## src/rtl/uart_pkg.sv

```systemverilog
// Shared UART definitions: receiver state encoding, oversampling constants
// and the baud divider helper. The transmitter picks these up as well.
package uart_pkg;

   typedef enum logic [2:0] {
      IDLE,
      START,
      DATA,
      STOP,
      BREAK
   } state_t;

   localparam int OVERSAMPLE = 16;
   localparam int MID_SAMPLE = 7;

   // Ticks per oversample slot; never below one so a fast baud still ticks.
   function automatic int baud_div(input int clk_freq, input int baud);
      int d;
      d = clk_freq / (baud * OVERSAMPLE);
      return (d < 1) ? 1 : d;
   endfunction

endpackage

```

## src/rtl/uart_rx_if.sv

```systemverilog
// Receive-side byte stream: one-entry holding register with valid/ready,
// plus line status. The receiver is the master; the consumer is the slave.
interface uart_rx_if;
   logic [7:0] data;
   logic       valid;
   logic       ready;
   logic       busy;
   logic       frame_err;
   logic       overrun;

   modport master (
      output data, valid, busy, frame_err, overrun,
      input  ready
   );

   modport slave (
      input  data, valid, busy, frame_err, overrun,
      output ready
   );
endinterface

```

## src/rtl/uart_baud_tick.sv

```systemverilog
// Free-running oversample tick: one-cycle pulse every DIV clocks.
module uart_baud_tick #(
   parameter int DIV = 1
) (
   input  logic i_clk,
   input  logic i_rst,
   output logic o_tick
);
   localparam int            CW   = (DIV > 1) ? $clog2(DIV) : 1;
   localparam logic [CW-1:0] LAST = CW'(DIV - 1);

   logic [CW-1:0] r_cnt;

   // Count 0..DIV-1 and wrap; only reset ever realigns the phase.
   always_ff @(posedge i_clk) begin
      if (i_rst) begin
         r_cnt <= '0;
      end else if (r_cnt == LAST) begin
         r_cnt <= '0;
      end else begin
         r_cnt <= r_cnt + 1'b1;
      end
   end

   assign o_tick = (r_cnt == LAST);
endmodule

```

## src/rtl/uart_rx.sv

```systemverilog
// 8N1 UART receiver, 16x oversampled, majority-voted bits, one-entry
// valid/ready holding register with frame-error and overrun pulses.
//
//  state | meaning
//  IDLE  | line idle, waiting for a low sample (only after line seen high)
//  START | start bit: glitch check at mid sample, then run out the bit
//  DATA  | eight data bits, LSB first, vote on samples 7/8/9
//  STOP  | stop bit, vote on samples 6/7/8, deliver or flag at sample 8
//  BREAK | stop bit was low; wait for the line to return high
module uart_rx
   import uart_pkg::*;
#(
   parameter int CLK_FREQ   = 50_000_000,
   parameter int BAUD       = 115_200,
   parameter int OVERSAMPLE = 16
) (
   input  logic      i_clk,
   input  logic      i_rst,
   input  logic      i_rx,
   uart_rx_if.master io_bus
);
   localparam int         DIV       = baud_div(CLK_FREQ, BAUD);
   localparam logic [3:0] SAMP_MID  = 4'(MID_SAMPLE);
   localparam logic [3:0] SAMP_LAST = 4'(OVERSAMPLE - 1);

   logic       w_tick;
   logic       r_rx_meta;
   logic       r_rx_s;
   logic [1:0] r_flush;
   logic       r_armed;

   state_t     r_state, w_state_nxt;
   logic [3:0] r_samp, w_samp_nxt;
   logic [2:0] r_bit, w_bit_nxt;
   logic [1:0] r_vote, w_vote_nxt;
   logic [7:0] r_shift, w_shift_nxt;
   logic [7:0] r_data, w_data_nxt;
   logic       r_valid, w_valid_nxt;
   logic       r_ferr, w_ferr_nxt;
   logic       r_ovr, w_ovr_nxt;
   logic       w_accept;
   logic       w_maj;

   uart_baud_tick #(.DIV(DIV)) u_tick (
      .i_clk  (i_clk),
      .i_rst  (i_rst),
      .o_tick (w_tick)
   );

   // Two-flop synchronizer. The armed flag only sets once the synchronizer
   // has flushed its reset ones and shows a real high, so a reset landing
   // while the line is low cannot be mistaken for a start edge.
   always_ff @(posedge i_clk) begin
      if (i_rst) begin
         r_rx_meta <= 1'b1;
         r_rx_s    <= 1'b1;
         r_flush   <= 2'b00;
         r_armed   <= 1'b0;
      end else begin
         r_rx_meta <= i_rx;
         r_rx_s    <= r_rx_meta;
         r_flush   <= {r_flush[0], 1'b1};
         if (r_flush[1] && r_rx_s) begin
            r_armed <= 1'b1;
         end
      end
   end

   // FSM and datapath registers.
   always_ff @(posedge i_clk) begin
      if (i_rst) begin
         r_state <= IDLE;
         r_samp  <= '0;
         r_bit   <= '0;
         r_vote  <= '0;
         r_shift <= '0;
         r_data  <= '0;
         r_valid <= 1'b0;
         r_ferr  <= 1'b0;
         r_ovr   <= 1'b0;
      end else begin
         r_state <= w_state_nxt;
         r_samp  <= w_samp_nxt;
         r_bit   <= w_bit_nxt;
         r_vote  <= w_vote_nxt;
         r_shift <= w_shift_nxt;
         r_data  <= w_data_nxt;
         r_valid <= w_valid_nxt;
         r_ferr  <= w_ferr_nxt;
         r_ovr   <= w_ovr_nxt;
      end
   end

   // Next-state logic; the frame only advances on oversample ticks while the
   // handshake is evaluated every clock. START runs its full sixteen slots so
   // DATA slot numbers line up with bit boundaries and slot 8 is mid-bit.
   always_comb begin
      w_state_nxt = r_state;
      w_samp_nxt  = r_samp;
      w_bit_nxt   = r_bit;
      w_vote_nxt  = r_vote;
      w_shift_nxt = r_shift;
      w_data_nxt  = r_data;
      w_valid_nxt = r_valid;
      w_ferr_nxt  = 1'b0;
      w_ovr_nxt   = 1'b0;

      w_accept = r_valid & io_bus.ready;
      w_maj    = (r_vote[0] & r_vote[1]) | (r_vote[0] & r_rx_s) | (r_vote[1] & r_rx_s);

      if (w_accept) begin
         w_valid_nxt = 1'b0;
      end

      if (w_tick) begin
         case (r_state)
            IDLE: begin
               if (r_armed && !r_rx_s) begin
                  w_state_nxt = START;
                  w_samp_nxt  = '0;
               end
            end
            START: begin
               w_samp_nxt = r_samp + 4'd1;
               if (r_samp == SAMP_MID && r_rx_s) begin
                  w_state_nxt = IDLE;
               end else if (r_samp == SAMP_LAST) begin
                  w_state_nxt = DATA;
                  w_samp_nxt  = '0;
                  w_bit_nxt   = '0;
               end
            end
            DATA: begin
               w_samp_nxt = r_samp + 4'd1;
               if (r_samp == SAMP_MID) begin
                  w_vote_nxt[0] = r_rx_s;
               end
               if (r_samp == SAMP_MID + 4'd1) begin
                  w_vote_nxt[1] = r_rx_s;
               end
               if (r_samp == SAMP_MID + 4'd2) begin
                  w_shift_nxt = {w_maj, r_shift[7:1]};
               end
               if (r_samp == SAMP_LAST) begin
                  w_samp_nxt = '0;
                  if (r_bit == 3'd7) begin
                     w_state_nxt = STOP;
                  end else begin
                     w_bit_nxt = r_bit + 3'd1;
                  end
               end
            end
            STOP: begin
               w_samp_nxt = r_samp + 4'd1;
               if (r_samp == SAMP_MID - 4'd1) begin
                  w_vote_nxt[0] = r_rx_s;
               end
               if (r_samp == SAMP_MID) begin
                  w_vote_nxt[1] = r_rx_s;
               end
               if (r_samp == SAMP_MID + 4'd1) begin
                  if (w_maj) begin
                     // an accept on this same cycle frees the slot for the new byte
                     if (r_valid && !w_accept) begin
                        w_ovr_nxt = 1'b1;
                     end else begin
                        w_data_nxt  = r_shift;
                        w_valid_nxt = 1'b1;
                     end
                     w_state_nxt = IDLE;
                  end else begin
                     w_ferr_nxt  = 1'b1;
                     w_state_nxt = BREAK;
                  end
               end
            end
            BREAK: begin
               if (r_rx_s) begin
                  w_state_nxt = IDLE;
               end
            end
            default: begin
               w_state_nxt = IDLE;
            end
         endcase
      end
   end

   assign io_bus.data      = r_data;
   assign io_bus.valid     = r_valid;
   assign io_bus.busy      = (r_state != IDLE);
   assign io_bus.frame_err = r_ferr;
   assign io_bus.overrun   = r_ovr;
endmodule

```

## src/flat_wrapper.sv

```systemverilog
// flat-port wrapper written by rule: the top's interface ports become plain ports
module uart_rx_flat import uart_pkg::*;
#(
   parameter int CLK_FREQ   = 50_000_000,
   parameter int BAUD       = 115_200,
   parameter int OVERSAMPLE = 16
)
  (i_clk, i_rst, i_rx, io_bus_data, io_bus_valid, io_bus_busy, io_bus_frame_err, io_bus_overrun, io_bus_ready);
  uart_rx_if io_bus_i ();
  input  logic i_clk;
  input  logic i_rst;
  input  logic i_rx;
  output wire logic [$bits(io_bus_i.data)-1:0] io_bus_data;
  output wire logic [$bits(io_bus_i.valid)-1:0] io_bus_valid;
  output wire logic [$bits(io_bus_i.busy)-1:0] io_bus_busy;
  output wire logic [$bits(io_bus_i.frame_err)-1:0] io_bus_frame_err;
  output wire logic [$bits(io_bus_i.overrun)-1:0] io_bus_overrun;
  input wire logic [$bits(io_bus_i.ready)-1:0] io_bus_ready;
  assign io_bus_data = io_bus_i.data;
  assign io_bus_valid = io_bus_i.valid;
  assign io_bus_busy = io_bus_i.busy;
  assign io_bus_frame_err = io_bus_i.frame_err;
  assign io_bus_overrun = io_bus_i.overrun;
  assign io_bus_i.ready = io_bus_ready;
  uart_rx #(.CLK_FREQ(CLK_FREQ), .BAUD(BAUD), .OVERSAMPLE(OVERSAMPLE)) u_core (.i_clk(i_clk), .i_rst(i_rst), .i_rx(i_rx), .io_bus(io_bus_i));
endmodule
```

## config.mk

```make
export PLATFORM = ihp-sg13g2
export DESIGN_NAME = uart_rx_flat
export DESIGN_NICKNAME = d
export VERILOG_FILES = /design/src/rtl/uart_pkg.sv /design/src/rtl/uart_rx_if.sv /design/src/rtl/uart_baud_tick.sv /design/src/rtl/uart_rx.sv /design/src/flat_wrapper.sv
export SDC_FILE = /design/constraint.sdc
export NUM_CORES = 1
export LEC_CHECK = 0
export ABC_AREA = 1
export BUFFER_PORTS_ARGS = -buffer_cell sg13g2_buf_1
export CAP_MARGIN = 20
export CORE_MARGIN = 20
export CORE_UTILIZATION = 53
export DETAILED_ROUTE_END_ITERATION = 10
export GPL_TIMING_DRIVEN = 0
export PLACE_DENSITY = 0.84
export SLEW_MARGIN = 20
export SYNTH_ARGS = -nofsm -noshare
export SYNTH_HDL_FRONTEND = slang
export SYNTH_HIERARCHICAL = 1
export SYNTH_SLANG_ARGS = --single-unit
export TNS_END_PERCENT = 50
```

## constraint.sdc

```tcl
create_clock -name i_clk -period 1.15 [get_ports i_clk]
set_input_delay 0.0575 -clock i_clk [delete_from_list [all_inputs] [get_ports i_clk]]
set_output_delay 0.0575 -clock i_clk [all_outputs]
set_load 0.01 [all_outputs]
```

==> flow_metrics.tcl <==
set metrics [dict create \
    instances_no_fill 334 \
    routedWlPerCell_um 17.4 \
    cts.sinks 41 \
    status "finished, violations left" \
    maxCapViolations 0 \
    final_common_cell "tiehi" \
    die-area_mm2 0.0153 \
    cp_top_family "simple AND/OR/NAND/NOR gates" \
    gp_congestion 0.484 \
    layout.nets 333 \
    cp_cell_sequence "nand2_2 -> nor3_2 -> nor2b_2 -> nand2_2 -> nor2_2 -> nand2_2 -> buf_4 -> o21ai_1 -> nor2_1" \
    arrival_ps 1300 \
    grt_pass1_wl_um 9940 \
    worst_pin_slew_ps 216 \
    synth_top_area_share_pct 54.3 \
    vdd_drop_max_mv 4.13 \
    grt.overflow.total 0 \
    crit_path_end_kind "register" \
    setup_viol 7 \
    die_h_um 124 \
    clock_latency_ps 230 \
    min_period_ps 1190 \
    cts_buffer_depth 2 \
    numCtsBuffers 9 \
    leakage_nw 151 \
    drt-vias-per-instance 5.09 \
    final_cell_mix "tiehi, buf_1, dfrbpq_1" \
    die_x_um 124 \
    dp.final_hpwl_um 4190 \
    max_freq_ghz 0.842 \
    cts_tree "built" \
    final_max_slew_viol_count 0 \
    track_usage_pct 5.69 \
    numPortBuffers 15 \
    yosys.area.top_type "dfrbpq_1" \
    crit_required_ps 1260 \
    io_pins 16 \
    synthCells 237 \
    drive_gt1_share_pct 20.1 \
    metal4_length_um 137 \
    synth_seq_cells 41 \
    core-area_mm2 0.00659 \
    r2r_slack_ps -40 \
    grt_setup_unrepaired "true" \
    cp_max_fo 5 \
    grt_max_degree 9 \
    crit_buf_inv 1 \
    firstDrtPassIters 4 \
    hp-class "in -> reg" \
    n_fill_cell 312 \
    syn_avg_cell_area_um2 15.6 \
    syn_area_mm2 0.00370 \
    cts-htree-levels 3 \
    start_util_pct 56.2 \
    setup_tns_ps -150 \
    final_core_util_pct 69.0 \
    synth_area_leaders "dfrbpq_1, o21ai_1, nor2_1, a21oi_1, nand2_1" \
    crit_path_top_delay_cell "dfrbpq_2" \
    worstSetupPathType "reg -> reg" \
    area_growth_pct 22.8 \
    route.metal3.wl_um 2440 \
    tap_cells 0 \
    rows 21 \
    vias 1701 \
    cts_root_buffer "buf_4" \
    ys_types 24 \
    drt-metal2-wl_um 3220 \
    fin_crit_sh_pct 103 \
    finalWorstSetupSlack_ps -37.8 \
    grt_pass1_vias 1717 \
    crit_top_cell "nand2_2" \
    relSlewSlack_pct 91.4 \
    routed_wl_um 5800 \
    drc 0 \
    diodes 0 \
    drt_iter0_markers 80 \
    path_clk_slew_ps 40 \
    p_per_area_mw_per_mm2 584 \
    synth.yosys.seq_area_share_pct 54.3 \
    final-hold-violation-count 0 \
    violations "negative setup slack" \
    dp_cells 296 \
    synth_warnings 5 \
    drv_fanout 0 \
    crit_path_start_kind "register" \
    detail-route-antenna-nets 0 \
    antenna_found_initial 0 \
    finalClockSkew_ps 5.79 \
    max_stage_delay_ps 220 \
]
-- worst reg2reg max path, delay by kind of cell (launching register included) --
family                 cells  stage delay [ps]
flip-flops                 1              220
AND/OR/NAND/NOR            7              670
AO/OA/AOI/OAI              1               90
buffers and inverters      1              100
-- cell type report --
| class | count | area [um^2] | area share [%] |
|---|---|---|---|
| Buffer | 5 | 59.9 | 1.32 |
| Clock buffer | 9 | 131 | 2.87 |
| Clock inverter | 7 | 38.1 | 0.838 |
| Inverter | 30 | 183 | 4.03 |
| Multi-Input combinational cell | 159 | 1470 | 32.3 |
| Sequential cell | 41 | 2020 | 44.4 |
| Tie cell | 41 | 298 | 6.54 |
| Timing Repair Buffer | 42 | 350 | 7.70 |
-- per-stage QoR --
stage               worst slack, ps  total power [mW]  area, um^2  hold slack, ps
floorplan                      46.4              2.02        3980             110
global placement               -130              2.03        4090             212
detailed placement             -260              2.03        4130             216
CTS                           -47.0              2.68        4450            62.8
global route                   -141              2.73        4550            70.1
finish                        -37.8              2.66        4550            64.7
-- sequential cells by signal (all words and copies together) (netlist names) --
register,flops
u_core/io_bus.data,8
u_core/r_shift,8
u_core/u_tick/r_cnt,5
u_core/r_samp,4
u_core/r_bit,3
u_core/r_state,3
u_core/r_flush,2
u_core/r_vote,2
u_core/io_bus.frame_err,1
u_core/io_bus.overrun,1
u_core/io_bus.valid,1
u_core/r_armed,1
u_core/r_rx_meta,1
u_core/r_rx_s,1
-- power by group --
group          total, mW  switching [mW]  internal [mW]
combinational     0.0735          0.0472         0.0263
clock              0.638           0.332          0.306
sequential          1.94         0.00776           1.94
-- cells in the mapped netlist, drive strengths merged --
master  instances
o21ai          25
xor2            1
tiehi           2
buf             5
a21o            1
nand3          13
xnor2           2
nor3            6
nand4           1
nand2b          4
a21oi          20
dfrbpq         41
nor2b           8
nand2          38
inv            30
nor2           40
-- what timing repair did --
action / in CTS / in global routing
hold endpoints to repair: 1 / 0
setup buffers: 11 / 11
endpoints found under the setup margin: 23 / 28
cloned: 0 / 0
resized for setup: 11 / 7
pin swaps: 4 / 5
hold buffers: 1 / 0
-- metal layers --
metal / part of all wire (%) / track usage [%]
Metal2: 56 / 15.5
Metal3: 42 / 8.21
Metal4: 2.4 / 0
Metal5: 0 / 0
-- cells by family after synthesis --
logic type             Yosys count  synth area share [%]
AND/OR/NAND/NOR                110                  26.3
XOR/XNOR                         3                  1.18
buffers and inverters           35                  6.47
AO/OA/AOI/OAI                   46                  11.4
other                            2                 0.392
flip-flops                      41                  54.3
-- final timing paths --
kind                                        startpoint                     end  depth (start not counted)
worst max-delay path            u_core/u_tick/r_cnt[3]   u_core/io_bus.data[4]                          9
worst min-delay path                             i_rst  u_core/u_tick/r_cnt[3]                          4
worst max register to register  u_core/u_tick/r_cnt[3]   u_core/io_bus.data[4]                          9
worst min register to register       u_core/r_flush[0]       u_core/r_flush[1]                          1
No activity file was read; power rests on OpenSTA's default activity.
